### src/rtl/imm_gen_queue.sv
// Buffered RV32I/RV64I immediate generator: decodes the immediate at push and queues {imm, fmt, illegal}.
// Define IMMGEN_BRANCH_PC_ADJ_EN to emit B-format immediates pre-adjusted by -4.
module imm_gen_queue #(
    parameter int unsigned XLEN  = 32,
    parameter int unsigned DEPTH = 4
) (
    input  logic                     clk,
    input  logic                     reset_n,
    input  logic                     flush,
    input  logic                     in_valid,
    output logic                     in_ready,
    input  logic [31:0]              in_inst,
    output logic                     out_valid,
    input  logic                     out_ready,
    output logic [XLEN-1:0]          out_imm,
    output logic [2:0]               out_fmt,
    output logic                     out_illegal,
    output logic [$clog2(DEPTH):0]   out_count
);

    localparam int unsigned PW = $clog2(DEPTH);
    localparam int unsigned CW = PW + 1;

    localparam logic [2:0] FMT_NONE  = 3'd0;
    localparam logic [2:0] FMT_I     = 3'd1;
    localparam logic [2:0] FMT_S     = 3'd2;
    localparam logic [2:0] FMT_B     = 3'd3;
    localparam logic [2:0] FMT_U     = 3'd4;
    localparam logic [2:0] FMT_J     = 3'd5;
    localparam logic [2:0] FMT_SHAMT = 3'd6;
    localparam logic [2:0] FMT_ILL   = 3'd7;

    typedef struct packed {
        logic [XLEN-1:0] imm;
        logic [2:0]      fmt;
        logic            illegal;
    } entry_t;

    function automatic logic [XLEN-1:0] sext32(input logic [31:0] v);
        logic [XLEN-1:0] r;
        r       = {XLEN{v[31]}};
        r[31:0] = v;
        return r;
    endfunction

    entry_t          mem [DEPTH];
    entry_t          dec;
    entry_t          head_d;
    logic [PW-1:0]   wr_ptr, rd_ptr, wr_d, rd_d;
    logic [CW-1:0]   count_d;
    logic            push, pop;

    logic [6:0]      opcode;
    logic [2:0]      funct3;
    logic            s;
    logic [5:0]      shamt;

    assign opcode = in_inst[6:0];
    assign funct3 = in_inst[14:12];
    assign s      = in_inst[31];
    assign shamt  = (XLEN == 64) ? in_inst[25:20] : {1'b0, in_inst[24:20]};

    // Immediate decode of the incoming word
    always_comb begin
        dec = '0;
        unique case (opcode)
            7'b0000011, 7'b1100111: begin
                dec.fmt = FMT_I;
                dec.imm = sext32({{20{s}}, in_inst[31:20]});
            end
            7'b0010011: begin
                if (funct3 == 3'b001 || funct3 == 3'b101) begin
                    dec.fmt = FMT_SHAMT;
                    dec.imm = XLEN'(shamt);
                end else begin
                    dec.fmt = FMT_I;
                    dec.imm = sext32({{20{s}}, in_inst[31:20]});
                end
            end
            7'b0100011: begin
                dec.fmt = FMT_S;
                dec.imm = sext32({{20{s}}, in_inst[31:25], in_inst[11:7]});
            end
            7'b1100011: begin
                dec.fmt = FMT_B;
`ifdef IMMGEN_BRANCH_PC_ADJ_EN
                dec.imm = sext32({{19{s}}, s, in_inst[7], in_inst[30:25], in_inst[11:8], 1'b0})
                          - XLEN'(4);
`else
                dec.imm = sext32({{19{s}}, s, in_inst[7], in_inst[30:25], in_inst[11:8], 1'b0});
`endif
            end
            7'b0110111, 7'b0010111: begin
                dec.fmt = FMT_U;
                dec.imm = sext32({in_inst[31:12], 12'b0});
            end
            7'b1101111: begin
                dec.fmt = FMT_J;
                dec.imm = sext32({{11{s}}, s, in_inst[19:12], in_inst[20], in_inst[30:21], 1'b0});
            end
            7'b0110011, 7'b1110011: begin
                dec.fmt = FMT_NONE;
            end
            default: begin
                dec.fmt     = FMT_ILL;
                dec.illegal = 1'b1;
            end
        endcase
    end

    // Queue next state; the head register is preloaded with whatever will sit at rd_d
    always_comb begin
        push    = in_valid && in_ready && !flush;
        pop     = out_valid && out_ready && !flush;
        wr_d    = push ? wr_ptr + PW'(1) : wr_ptr;
        rd_d    = pop  ? rd_ptr + PW'(1) : rd_ptr;
        count_d = out_count;
        if (push && !pop) count_d = out_count + CW'(1);
        if (pop && !push) count_d = out_count - CW'(1);
        if (flush) begin
            wr_d    = '0;
            rd_d    = '0;
            count_d = '0;
        end
        head_d = (push && wr_ptr == rd_d) ? dec : mem[rd_d];
    end

    always_ff @(posedge clk) begin
        if (push) mem[wr_ptr] <= dec;
    end

    always_ff @(posedge clk or negedge reset_n) begin
        if (!reset_n) begin
            wr_ptr      <= '0;
            rd_ptr      <= '0;
            out_count   <= '0;
            in_ready    <= 1'b1;
            out_valid   <= 1'b0;
            out_imm     <= '0;
            out_fmt     <= '0;
            out_illegal <= 1'b0;
        end else begin
            wr_ptr    <= wr_d;
            rd_ptr    <= rd_d;
            out_count <= count_d;
            in_ready  <= (count_d != CW'(DEPTH));
            out_valid <= (count_d != '0);
            if (!flush && count_d != '0) begin
                out_imm     <= head_d.imm;
                out_fmt     <= head_d.fmt;
                out_illegal <= head_d.illegal;
            end
        end
    end

endmodule

### config.mk
export PLATFORM = asap7
export DESIGN_NAME = imm_gen_queue
export DESIGN_NICKNAME = d
export VERILOG_FILES = /design/src/rtl/imm_gen_queue.sv
export SDC_FILE = /design/constraint.sdc
export NUM_CORES = 1
export LEC_CHECK = 0
export ABC_AREA = 1
export ABC_CLOCK_PERIOD_IN_PS = 500
export BUFFER_PORTS_ARGS = -buffer_cell BUFx2_ASAP7_75t_R
export CAP_MARGIN = 40
export CORE_UTILIZATION = 40
export CORNER = WC
export CTS_CLUSTER_DIAMETER = 50
export DETAILED_ROUTE_END_ITERATION = 10
export PLACE_DENSITY = 0.65
export REMOVE_ABC_BUFFERS = 1
export SYNTH_ARGS = -nofsm -noshare
export SYNTH_HDL_FRONTEND = slang
export SYNTH_SLANG_ARGS = --single-unit
export TNS_END_PERCENT = 50
### constraint.sdc
# times in ps, capacitances in fF
create_clock -name clk -period 500 [get_ports clk]
set_input_delay 75 -clock clk [delete_from_list [all_inputs] [get_ports clk]]
set_output_delay 75 -clock clk [all_outputs]
set_load 2 [all_outputs]
==> results, run 1 <==
- The flow ran to the end, but the final reports show violations.
- The checks that failed: negative setup slack.
- The maximum level of the CTS H-tree is 4.
- The launching element type of the critical path is a flop.
- The number of buffer and inverter instances along the worst setup path is 4.
- Setup violations remaining at the end of the flow were counted as 4.
- Headroom to the max-slew limit came out at 0.3051.
- The post-synthesis cell count is 1411.
- In the routed design, unresolved DRC markers number 0.
- The tree is rooted in a BUFx4_ASAP7_75t_R.
- The transition time of the tightest slew-check pin is 222.4 ps.
- In this run the critical register-to-register path is captured at out_imm[17]$_DFFE_PN0P_.
- Walking the worst path, the cells encountered are BUFx3, OAI21x1, AOI21x1, BUFx3, BUFx10, BUFx12f, NAND2x1, AOI21x1, NOR2x1, NAND2x1, NAND2x1, OAI21x1.
- The finished cells cover 189.7 sq um.
- The placed cell area is 180.6 sq um.
- The effective utilization at floorplan is 0.4025.
- The register bit count reported by yosys is 189.
- The slack of the critical path is -1.803 ps.
- Hold timing on the final database bottoms out at a slack of 7.902 ps.
- The worst stage delay on the critical path is 102 ps.
- The leakage power is between 2000 and 2500 nW.
- In the final routing, the length of wire on M2 measures approximately 1500 um.
- The largest fanout of any net on the critical path is 17.
- The share of the synthesized area in compound gates (AO/OA/AOI/OAI) is 0.2449.
- The portion of the clock cycle consumed by the worst path in the final layout is 1.004.
- For this run, the register share of the synthesized area comes to 0.3568.
- The number of maximum-capacitance constraint violations is 0.
- The share of the synthesized netlist area taken by xor and xnor gates is 0.001938.
- Routability-driven placement finished with a final weighted congestion of 0.5813.
- The number of hold-slack violations in the final timing report was 0.
- From bottom edge to top edge, the die measures 22.34 um.
- For this run, the number of Yosys warnings is 1.
- The cell area after synthesis is 165.5 sq um.
- The number of antenna diodes in the final layout is 0.
- The total half-perimeter wirelength after legalization and detailed placement is between 2000 and 2500 um.
- The routed design has between 3000 and 4000 um of wire.
- In this run, distinct cell masters in the synthesized netlist total 24.
- Before CTS, the worst setup slack after placement is 1.022 ps.
- The worst hold-check path type is primary input to asynchronous set/reset pin.
- The clock insertion delay at the later pin of the skew report is 129 ps.
- The number of rows in the core area is 75.
- The remaining global-route overflow is 0.
- Among cell families on the critical path, the largest total delay comes from buffers and inverters.
- STA classifies the critical path endpoint as a flop.
- The detail route stage leaves a number of antenna-violating nets equal to 0.
- The setup check on the worst reg-to-reg path leaves a slack of -2 ps.
- The library cell used most frequently in the layout, excluding fill and tap cells, is NOR2x1_ASAP7_75t_R.
- Each instance of the synthesized netlist takes up on average approximately 0.12 sq um.
- The number of clock buffers added by TritonCTS is 17.
- The worst path arrival time is 595 ps.
- Derived from the worst setup path, the maximum achievable clock frequency is between 1500 and 2000 MHz.
- The core region is 411.2 sq um.
- The number of cells on the worst reg-to-reg path is 12.
- TritonCTS built the clock tree.
- The peak supply drop is 0.002471 V.
- The main combinational cell family by area after synthesis is simple AND/OR/NAND/NOR gates.
- For the final database, setup skew stands at 9.118 ps.
- The critical path in this run is classified as flop to flop.
- The count of pins over their slew limit was 0.
- The wire length per cell after detailed routing is 2.017 um.
- The first global-routing pass estimated 5501 um of wire.
- After clock tree synthesis, the clock-pin slew on the worst setup and hold paths is 26 ps.
- The number of buffers inserted by port buffering is 77.
- The die covers 499.1 sq um.
- The count of TritonRoute iterations in the first routing pass is 4.
- The boundary pin count is 78.
- Entering global routing, the biggest net connects 41 pins.
- The detailed router finished its first iteration with 196 violations.
- The via count of the first global-routing pass is 10440.
- The proportion of layout cells with a drive suffix above 1 is 0.1619.
- The post-synthesis simple-gate area fraction is 0.2905.
- The most numerous cell on the critical path is NAND2x1_ASAP7_75t_R.
- The library cells used most frequently in the layout, excluding fill and tap cells, are 232 x NOR2x1_ASAP7_75t_R, 227 x INVx1_ASAP7_75t_R, 207 x NAND2x1_ASAP7_75t_R.
- Across every metal layer, demand over resource in global routing totals 0.08577.
- No sink is reached through more buffers than the 2 on the longest clock path.
- The net count reported at finish is 1618.
- The routed layout has 11610 vias.
- The TritonCTS sink count is between 150 and 200.
- In this run the power density over the cells is 5535 nW/um^2.
- Setup repair after global routing could not meet its margin everywhere.
- The reg-to-reg critical path startpoint is out_valid$_DFF_PN0_.
- The die span in x is about 22 um.
- Compared with the post-synthesis result, the final layout area differs by 14.64%.
- The total length of routed M4 wires is 309 um.
- The routed length on M3 is 1664 um.
- The post-layout minimum cycle time is 501.8 ps.
- Of the total synthesized cell area, the portion taken by full adders, half adders and majority gates is 0.
- The required time of the worst setup path is approximately 590 ps.
- Dividing the detail-routed via count by the number of cells gives 6.654.
- For this design, the slowest cell found on the critical path is DFFASRHQNx1_ASAP7_75t_R.
[final cells by class]
cell class              count  area (sq um)
flip-flops and latches    189         59.05
multi-input cells         896         89.26
repair buffers            197         18.21
tie cells                  45         1.968
clock inverters             6        0.8602
fillers                  2173         221.4
inverters                 235         10.45
clock buffers              26         5.555
well taps                 150         4.374
[power breakdown]
part | switching, W | total, W | internal, W
Clock | 0.000135 | 0.000325 | 0.000189
Combinational | 0.000174 | 0.000292 | 0.000116
Sequential | 0.0000194 | 0.000433 | 0.000414
[synth_stat cells (all sizes together)]
library cell,n,share of area
AND2,9,0.0048
OR2,2,0.0011
TIEHI,1,0.00026
NAND2,209,0.11
BUF,90,0.043
AO22,4,0.0032
OR3,1,0.00053
DFFHQN,144,0.25
XOR2,2,0.0019
NAND3,44,0.043
AND3,7,0.0037
AO21,148,0.078
OAI21,149,0.11
NOR3,2,0.0019
NOR2,236,0.13
INV,235,0.062
AOI21,83,0.058
DFFASRHQN,45,0.10
[per-layer routing]
| metal | share of wire | up-vias | global-route usage |
|---|---|---|---|
| M7 | 0 | - | 0 |
| M6 | 0 | 0 | 0 |
| M5 | 0.011 | 0 | 0.01396 |
| M4 | 0.088 | 44 | 0.01908 |
| M3 | 0.47 | 558 | 0.1661 |
| M2 | 0.43 | 6348 | 0.2187 |
| M1 | - | 4655 | - |
[cell families (layout without fill, tap and decap cells)]
group,after synthesis,after routing
flip-flops,189,189
buffers and inverters,325,464
AO/OA/AOI/OAI,384,384
XOR/XNOR,2,2
other,1,45
AND/OR/NAND/NOR,510,510
[state kept, by name, summed over array words and instances, names as in the netlist]
signal	count
in_ready	1
mem	144
out_count	3
out_fmt	3
out_illegal	1
out_imm	32
out_valid	1
rd_ptr	2
wr_ptr	2
[metrics by stage]
stage          utilization  power (W)  TNS [ps]  instances
2_1_floorplan            -  0.0006589    -62599       1365
3_3_place_gp        0.4394  0.0007270         0       1692
3_5_place_dp        0.4394  0.0007294         0       1692
4_1_cts             0.4555   0.001048         0       1726
5_1_grt             0.4615   0.001085    -300.8       1744
6_report            0.4615   0.001050    -4.641       1744
[repair_timing]
| action | CTS | global route |
|---|---|---|
| endpoints found under the hold margin | 27 | 0 |
| endpoints found under the setup margin | 2 | 36 |
| hold buffers | 2 | 0 |
| cloned | 0 | 3 |
| gates resized for setup | 1 | 31 |
| setup buffers | 0 | 15 |
| pin swaps | 0 | 7 |
[worst max-delay path by stage]
stage	start	to	slack [ps]	depth (start not counted)
3_5_place_dp	in_valid	out_imm[1]$_DFFE_PN0P_	1	12
4_1_cts	out_valid$_DFF_PN0_	out_imm[20]$_DFFE_PN0P_	1	10
5_1_grt	out_valid$_DFF_PN0_	out_fmt[2]$_DFFE_PN0P_	-16	12
2_1_floorplan	out_valid$_DFF_PN0_	out_fmt[0]$_DFFE_PN0P_	-995	8
6_report	out_valid$_DFF_PN0_	out_imm[17]$_DFFE_PN0P_	-2	12
3_3_place_gp	out_valid$_DFF_PN0_	out_imm[30]$_DFFE_PN0P_	5	11
Power figures use the tool's default switching activity.
==> run 2: changes to the inputs <==
--- a/config.mk
+++ b/config.mk
@@ -11,2 +11,3 @@
 export CAP_MARGIN = 40
+export CORE_MARGIN = 1.5
 export CORE_UTILIZATION = 40
--- a/constraint.sdc
+++ b/constraint.sdc
@@ -4,2 +4,2 @@
 set_output_delay 75 -clock clk [all_outputs]
-set_load 2 [all_outputs]
+set_load 1 [all_outputs]
==> run 2 against run 1 <==
The flow now finishes without violations. Sequential power hardly changed. Setup slack better by 7.2 ps. Clock power is 9.8% lower. Largest cell class unchanged.
==> results, run 2 (same netlist as run 1, synthesis figures left out) <==
- The worst-case IR drop observed on VDD is 0.002783 V.
- The die span in x is about 23 um.
- The layout-stage area growth over the synthesis result is 14.08%.
- The slowest cell on the critical path is DFFASRHQNx1_ASAP7_75t_R.
- For this block, the initial DRC count from the detailed router was 170.
- Entering global routing, the biggest net connects 43 pins.
- The effective utilization at floorplan is 0.4080.
- The total CTS buffers is 17.
- Measured on the finished design, the core utilization comes to 0.4654.
- The worst hold-check path type is primary input to flop.
- At the pin with the least slew margin, the transition time is between 200 and 250 ps.
- At the end of routability-driven placement, the weighted congestion stood at 0.5578.
- The overall die area is 544.8 sq um.
- Before antenna repair, the detailed router went through 4 iterations.
- The worst stage delay on the critical path is between 100 and 150 ps.
- The floorplan has between 70 and 80 rows.
- The kind of cell with the highest combined delay along the critical path is buffers and inverters.
- For the worst-skew pair, the clock arrives at the later sink with an insertion delay of 130 ps.
- Timing would allow up to 2022 MHz.
- The root buffer cell is BUFx4_ASAP7_75t_R.
- The worst hold path passes through 5 cells.
- The register with the most flip-flops in the layout has 144 of them.
- The run finished with clean final reports.
- Dividing the final minimum period by the clock period gives 0.9893.
- Summing all flip-flop and latch instances after layout gives 59.05 sq um.
- The remaining global-route overflow is 0.
- The detail route stage leaves a number of antenna-violating nets equal to 0.
- The register-to-register setup slack is 5 ps.
- The power density over cell area is 5339 nW/um^2.
- The total setup violations reported at the end of the flow is 0.
- The largest fanout of any net on the critical path is 17.
- The boundary pin count is 78.
- The number of buffer and inverter instances along the worst setup path is 3.
- The number of buffers inserted by port buffering is 77.
- In the final design database the tool counted approximately 1600 nets.
- Headroom to the max-slew limit came out at 0.3483.
- Leaving out fill and tap cells, the most frequent cell in the layout is NOR2x1_ASAP7_75t_R.
- After routing, the total negative slack on setup checks comes to 0 ps.
- The largest registers in the layout are mem: 144 flops, out_imm: 32 flops.
- The via count of the first global-routing pass was 10300.
- The area of the placeable core is 405.7 sq um.
- The count of unresolved DRC violations after routing is 0.
- Detailed placement ended at an HPWL of 2467 um.
- The count of pins over their slew limit came to 0.
- Setup repair after global routing could not meet its margin everywhere.
- In this run the critical register-to-register path is captured at out_imm[4]$_DFFE_PN0P_.
- The proportion of layout cells with a drive suffix above 1 is 0.1614.
- The total number of cells along the worst setup path is 11.
- In this design, the critical path's most frequently occurring cell is OAI21x1_ASAP7_75t_R.
- The register bank with the most flops is mem.
- The leakage power is 2308 nW.
- The all-layer global routing usage is 0.07768.
- Fill cells in the final layout number 2148.
- The critical path starts at out_valid$_DFF_PN0_.
- The area of the multi-input gates is 89.68 sq um.
- The number of diodes is 0.
- The setup skew after layout is 10.25 ps.
- The cell count of the worst reg-to-reg path is 11.
- The critical path in this run is classified as flop to flop.
- The number of hold-slack violations in the final timing report is 0.
- The worst path in the final design needs a cycle of 494.6 ps, including I/O delays and setup.
- The clock input transition at the sequential cells of the worst setup and hold paths is 28 ps.
- Leaving out fill and tap cells, the most frequent cells in the layout are 233 x NOR2x1_ASAP7_75t_R, 228 x INVx1_ASAP7_75t_R, 200 x NAND2x1_ASAP7_75t_R.
- The number of maximum-capacitance constraint violations is 0.
- The required time of the worst setup path is 592 ps.
- The die height is about 23 um.
- The first global-routing pass estimated 5399 um of wire.
- The number of vias after detailed routing is about 12000.
- The maximum count of clock buffers along a single path is 2.
- The wire length after detailed routing is approximately 3500 um.
- The maximum level of the CTS H-tree is 4.
- TritonCTS built the clock tree.
- Dividing the detail-routed wire length by the instance count gives around 2 um.
- The launching element type of the critical path is a flop.
- The critical path goes through BUFx3, OAI21x1, AOI21x1, BUFx3, OAI21x1, NOR2x1, OAI21x1, BUFx10, NAND2x1, NAND2x1, OAI21x1.
- For the worst setup path, the data arrival time is 587 ps.
- The TritonCTS sink count is 189.
- The detail-routed via count per cell is roughly 6.7.
- The capturing element of the worst setup path is out_imm[4]$_DFFE_PN0P_.
- The critical path endpoint category is a flop.
- The reg-to-reg critical path startpoint is out_valid$_DFF_PN0_.
## run 2: changes by cell type in the layout (fill, tap and decap cells not counted), sizes merged
cell / previous run / this run
BUF: 223 / 214
CKINVDC: 1 / 0
INV: 240 / 242
## run 2: worst min path at each step
stage	from	end	slack (ps)
2_1_floorplan	reset_n	in_ready$_DFF_PN1_	32
3_3_place_gp	mem[1][26]$_DFFE_PP_	mem[1][26]$_DFFE_PP_	99
3_5_place_dp	mem[1][18]$_DFFE_PP_	mem[1][18]$_DFFE_PP_	99
4_1_cts	reset_n	out_imm[29]$_DFFE_PN0P_	3
5_1_grt	in_inst[28]	out_imm[8]$_DFFE_PN0P_	10
6_report	in_inst[25]	out_imm[5]$_DFFE_PN0P_	15
## run 2: cell type report
type                    instances  share of cell area
flip-flops and latches        189              0.3128
clock inverters                 7            0.003166
repair buffers                189             0.09452
inverters                     235             0.05529
multi-input cells             896              0.4750
well taps                     148             0.02286
tie cells                      45             0.01043
clock buffers                  25             0.02595
## run 2: what timing repair did
action,4_1_cts,5_1_grt
endpoints found under the hold margin,26,1
setup buffers,0,7
pin swaps,0,4
endpoints found under the setup margin,1,26
resized for setup,2,38
cloned,0,3
hold buffers,1,1
## run 2: metrics by stage
stage	cells	power, W	setup WS (ps)	hold slack (ps)	cell area [sq um]
6_report	1734	0.001008	5.360	14.95	188.8
5_1_grt	1734	0.001043	-11.44	10.18	188.8
4_1_cts	1723	0.001008	4.874	2.831	186.2
3_5_place_dp	1690	0.0007208	5.995	98.90	180.6
3_3_place_gp	1690	0.0007181	12.54	98.85	180.6
2_1_floorplan	1365	0.0006508	-995.3	32.16	160.3
## run 2: layer usage
metal  vias up  wire (um)  global-route usage
M7           -          0                   0
M6           0          0                   0
M5           0         52             0.01502
M4          55        308             0.01802
M3         556       1600              0.1456
M2        6428       1521              0.2009
M1        4638          -                   -
## run 2: power breakdown
part	switching, W	leakage (nW)	total, W	internal, W
Combinational	0.000165	1720	0.000281	0.000115
Clock	0.000129	110	0.000293	0.000164
Sequential	0.0000197	474	0.000434	0.000414
Total	0.000314	2310	0.00101	0.000692
## run 2: worst register-to-register path, stage by stage (launching register included)
cell                     delay [ps]
DFFASRHQNx1_ASAP7_75t_R         103
BUFx3_ASAP7_75t_R                45
OAI21x1_ASAP7_75t_R              17
AOI21x1_ASAP7_75t_R              53
BUFx3_ASAP7_75t_R                46
OAI21x1_ASAP7_75t_R              15
NOR2x1_ASAP7_75t_R               21
OAI21x1_ASAP7_75t_R              27
BUFx10_ASAP7_75t_R               51
NAND2x1_ASAP7_75t_R              39
NAND2x1_ASAP7_75t_R              22
OAI21x1_ASAP7_75t_R              20
==> run 3: changes to the inputs <==
Settings changed: ABC_AREA 1 to unset.
==> run 3 against run 2 <==
The flow now finishes with violations (negative setup slack). Combinational power grew 48%. First-iteration DRC count shrank 16%. Sequential power grew 50%. Register-to-register slack lost 7 ps. Clock skew shrank 1.0 ps. Core utilization shrank 0.95 points. Cell count shrank 23%. Die area shrank 12%. Via count shrank 13%. Non-clock buffer count shrank 39. Sequential share of layout area grew 5.7 points. Clock-buffer cell count shrank 3.
==> results, run 3 <==
- The portion of the clock cycle consumed by the worst path in the final layout is 1.002.
- STA classifies the critical path startpoint as a flop.
- The most used flip-flop cell after synthesis is DFFHQNx1_ASAP7_75t_R.
- In the synthesized netlist, the cells that appear most often are 178 x OA21x2_ASAP7_75t_R, 148 x NAND2x1_ASAP7_75t_R, 144 x DFFHQNx1_ASAP7_75t_R, 78 x AND3x1_ASAP7_75t_R, 71 x BUFx2_ASAP7_75t_R.
- The register with the most flip-flops in the final layout is mem.
- The root buffer cell is BUFx4_ASAP7_75t_R.
- The top cell types in the final layout, fill and taps aside, are 178 x OA21x2_ASAP7_75t_R, 148 x NAND2x1_ASAP7_75t_R, 144 x DFFHQNx1_ASAP7_75t_R.
- The count of TritonRoute iterations in the first routing pass is 4.
- Relative to the synthesized area, the layout overhead comes to 12.31%.
- The top cell type's share of synthesized area is 0.2955.
- The number of vias after detailed routing is 10180.
- Setup total negative slack on the finished layout was measured at -1.951 ps.
- The setup check on the worst reg-to-reg path leaves a slack of -1 ps.
- For this run, the register share of the synthesized area comes to 0.4156.
- The number of hold-slack violations in the final timing report is 0.
- The total area inside the core boundary comes to 350.1 sq um.
- After synthesis, the largest family of logic cells by area is compound AO/OA/AOI/OAI gates.
- Of the total synthesized cell area, the portion taken by full adders, half adders and majority gates is 0.
- Of the total power, the clock network draws 0.207.
- Across the VDD grid, the largest voltage drop is 0.002507 V.
- The share of power burned in combinational logic is 0.309.
- Dividing the synthesized area by the synthesized cell count gives 0.1351 sq um.
- The biggest area contributor in the post-synthesis netlist is DFFHQNx1_ASAP7_75t_R.
- After detailed routing, the number of remaining DRC violations is 0.
- The checks that failed: negative setup slack.
- The largest registers in the layout are mem: 144 flops, out_imm: 32 flops.
- STA puts the critical path data required time at 591 ps.
- The overall die area is 477.3 sq um.
- The count of pins over their slew limit was 0.
- After detailed routing, the average wire length per cell comes to 2.456 um.
- For this run, the number of Yosys warnings is 1.
- The TritonCTS clock tree is built.
- The setup skew after layout is about 9.2 ps.
- Of the total synthesized cell area, the portion taken by XOR and XNOR cells is 0.006772.
- Setup violations remaining at the end of the flow were counted as 2.
- The tool flagged a number of max-cap violations equal to 0.
- Internal power comes to 0.0009587 W.
- The global-route wire length before repair is 4905 um.
- The die span in x is between 20 and 25 um.
- Of all nets on the critical path, the largest fanout is 8.
- The proportion of layout cells with a drive suffix above 1 is 0.3639.
- The register bit count reported by yosys is 189.
- The via count of the first global-routing pass was between 8000 and 9000.
- After routing the design area is 159.6 sq um.
- The cell area after synthesis is between 100 and 150 sq um.
- The maximum level of the CTS H-tree is 4.
- The area of the multi-input gates is 72.54 sq um.
- Setup repair after global routing could not meet its margin everywhere.
- Entering global routing, the biggest net connects just under 50 pins.
- The TritonCTS sink count is 189.
- The area taken by flip-flops and latches is 59.05 sq um.
- For the pin with the worst max-slew slack, the measured transition is 222.1 ps.
- The run finished, with violations left.
- The die is roughly 22 um tall.
- The maximum achievable frequency is ~2000 MHz.
- The worst setup path is captured at a flop.
- The clock insertion delay at the later pin of the skew report is about 130 ps.
- The remaining global-route overflow is 0.
- After the first detailed-routing iteration, the DRC count stood at around 140.
- The min-delay analysis places its worst path in the category primary input to asynchronous set/reset pin.
- No sink is reached through more buffers than the 2 on the longest clock path.
- Routability-driven placement finished with a final weighted congestion of 0.5539.
- The number of different library cells used by synthesis comes to 40.
- The wire-length estimate of the detail-placed layout is 2157 um.
- The net count reported at finish is 1214.
- Final hold analysis gives a worst-case slack of ~2.3 ps.
- 0 antenna diodes ended up in the layout.
- The leakage power is around 1900 nW.
- In this run the power spent charging and discharging nets is 0.0003861 W.
- In this run the power density over the cells is 8438 nW/um^2.
- Fill cells in the final layout number 1809.
- The worst pin sits at a relative slew slack of 0.3060.
- The boundary pin count is between 70 and 80.
- The worst path arrival time is 592 ps.
- The remaining number of nets flagged by the antenna check after routing is 0.
- The wire length after detailed routing is 3262 um.
- Of the total power, the share spent switching nets is 0.2867.
- Leaving out fill and tap cells, the most frequent cell in the layout is OA21x2_ASAP7_75t_R.
- The critical path in this run is classified as flop to flop.
- Clock-pin slew was measured on the worst setup and hold paths at 27 ps.
- Port buffering added 77 buffers.
- In the synthesized netlist the async set-or-reset flop fraction comes to 0.2381.
- The share of total power dissipated in sequential elements is 0.484.
- Of the total synthesized cell area, the portion taken by AND, OR, NAND and NOR gates is 0.1901.
- Across all setup checks in the final design, the least slack found is -1.202 ps.
- The all-layer global routing usage is 0.07969.
- By instance count, the leading cell after synthesis is OA21x2_ASAP7_75t_R.
- For this configuration, the core starts out at a cell density of 0.4059.
- The total CTS buffers is 17.
- Measured in cells, the most critical reg-to-reg path has a length of 8.
- The placed cell area is 152.9 sq um.
- Synthesis produced a netlist whose cell count is 1052.
- Ranked by total cell area, the synthesized netlist is headed by DFFHQNx1_ASAP7_75t_R 30%, OA21x2_ASAP7_75t_R 13%, DFFASRHQNx1_ASAP7_75t_R 12%.
- The share of the synthesized area in compound gates (AO/OA/AOI/OAI) is 0.3131.
- The register with the most flip-flops in the layout has 144 of them.
- Using the TritonRoute via totals, the vias-per-cell ratio works out to 7.666.
- The number of rows in the core area is a little under 70.
- The post-layout minimum cycle time is about 500 ps.
[run 3: cell count changes after synthesis, moves of 19 or more]
cell / previous run / this run
BUFx3_ASAP7_75t_R: 27 / 8
OAI21x1_ASAP7_75t_R: 149 / 50
OR3x1_ASAP7_75t_R: 1 / 39
NAND3x1_ASAP7_75t_R: 44 / 1
INVx1_ASAP7_75t_R: 233 / 67
NOR2x1_ASAP7_75t_R: 235 / 7
AOI21x1_ASAP7_75t_R: 83 / 21
NAND2x1_ASAP7_75t_R: 208 / 148
AO21x1_ASAP7_75t_R: 148 / 43
AND3x1_ASAP7_75t_R: 7 / 78
OA21x2_ASAP7_75t_R: 0 / 178
OAI22x1_ASAP7_75t_R: 0 / 43
OA211x2_ASAP7_75t_R: 0 / 37
[run 3: path summary, 6_finish.rpt]
path / startpoint / endpoint
min in group clk: in_inst[18] / out_imm[18]$_DFFE_PN0P_
max in group asynchronous: reset_n / out_imm[21]$_DFFE_PN0P_
hold reg to reg: out_imm[1]$_DFFE_PN0P_ / out_imm[1]$_DFFE_PN0P_
hold / removal: reset_n / out_count[2]$_DFF_PN0_
setup reg to reg: out_valid$_DFF_PN0_ / out_imm[21]$_DFFE_PN0P_
setup / recovery: out_valid$_DFF_PN0_ / out_imm[21]$_DFFE_PN0P_
[run 3: final cells by class]
type / count / share of cell area
clock buffers: 22 / 0.02622
clock inverters: 10 / 0.007217
inverters: 69 / 0.01937
multi-input cells: 705 / 0.4545
flip-flops and latches: 189 / 0.3700
well taps: 138 / 0.02521
tie cells: 45 / 0.01233
repair buffers: 150 / 0.08515
[run 3: kinds of logic (layout without fill, tap and decap cells)]
| family | count (synthesis) | after routing |
|---|---|---|
| AO/OA/AOI/OAI | 395 | 395 |
| flip-flops | 189 | 189 |
| buffers and inverters | 157 | 251 |
| XOR/XNOR | 6 | 6 |
| AND/OR/NAND/NOR | 304 | 304 |
| other | 1 | 45 |
[run 3: metal layers]
metal  track usage  wire, um  vias up
M4         0.01836       265       72
M5         0.01537        62        0
M6               0         0        0
M1               -         -     3878
M7               0         0        -
M2          0.1913      1321     5714
M3          0.1613      1612      516
[run 3: what timing repair did]
action                                  4_1_cts  5_1_grt
endpoints found under the hold margin        23        0
endpoints found under the setup margin        0       36
hold buffers                                  1        0
setup buffers                                 0        3
gates resized for setup                       0       11
[run 3: critical path: stages, from the launching register on]
cell,delay (ps)
DFFASRHQNx1_ASAP7_75t_R,109
BUFx3_ASAP7_75t_R,43
OR5x2_ASAP7_75t_R,80
BUFx6f_ASAP7_75t_R,42
BUFx4f_ASAP7_75t_R,40
AND3x1_ASAP7_75t_R,28
OR3x1_ASAP7_75t_R,44
OA211x2_ASAP7_75t_R,55
OAI22x1_ASAP7_75t_R,21
[run 3: power by group through the flow]
| stage | Clock (W) | Sequential [W] | Combinational [W] |
|---|---|---|---|
| after detailed placement | 0 | 0.000662 | 0.000416 |
| after floorplan | 0 | 0.000649 | 0.000372 |
| final | 0.000279 | 0.000652 | 0.000416 |
| after global routing | 0.000291 | 0.000660 | 0.000440 |
| after CTS | 0.000281 | 0.000652 | 0.000418 |
| after global placement | 0 | 0.000663 | 0.000412 |
[run 3: per-stage QoR]
step | std cells | worst slack, ps | util | power [W]
3_5_place_dp | 1287 | 3.081 | 0.4368 | 0.001078
3_3_place_gp | 1287 | 6.949 | 0.4368 | 0.001075
2_1_floorplan | 1008 | -859.4 | - | 0.001021
4_1_cts | 1320 | 2.678 | 0.4523 | 0.001351
6_report | 1328 | -1.202 | 0.4559 | 0.001347
5_1_grt | 1328 | -8.569 | 0.4559 | 0.001391
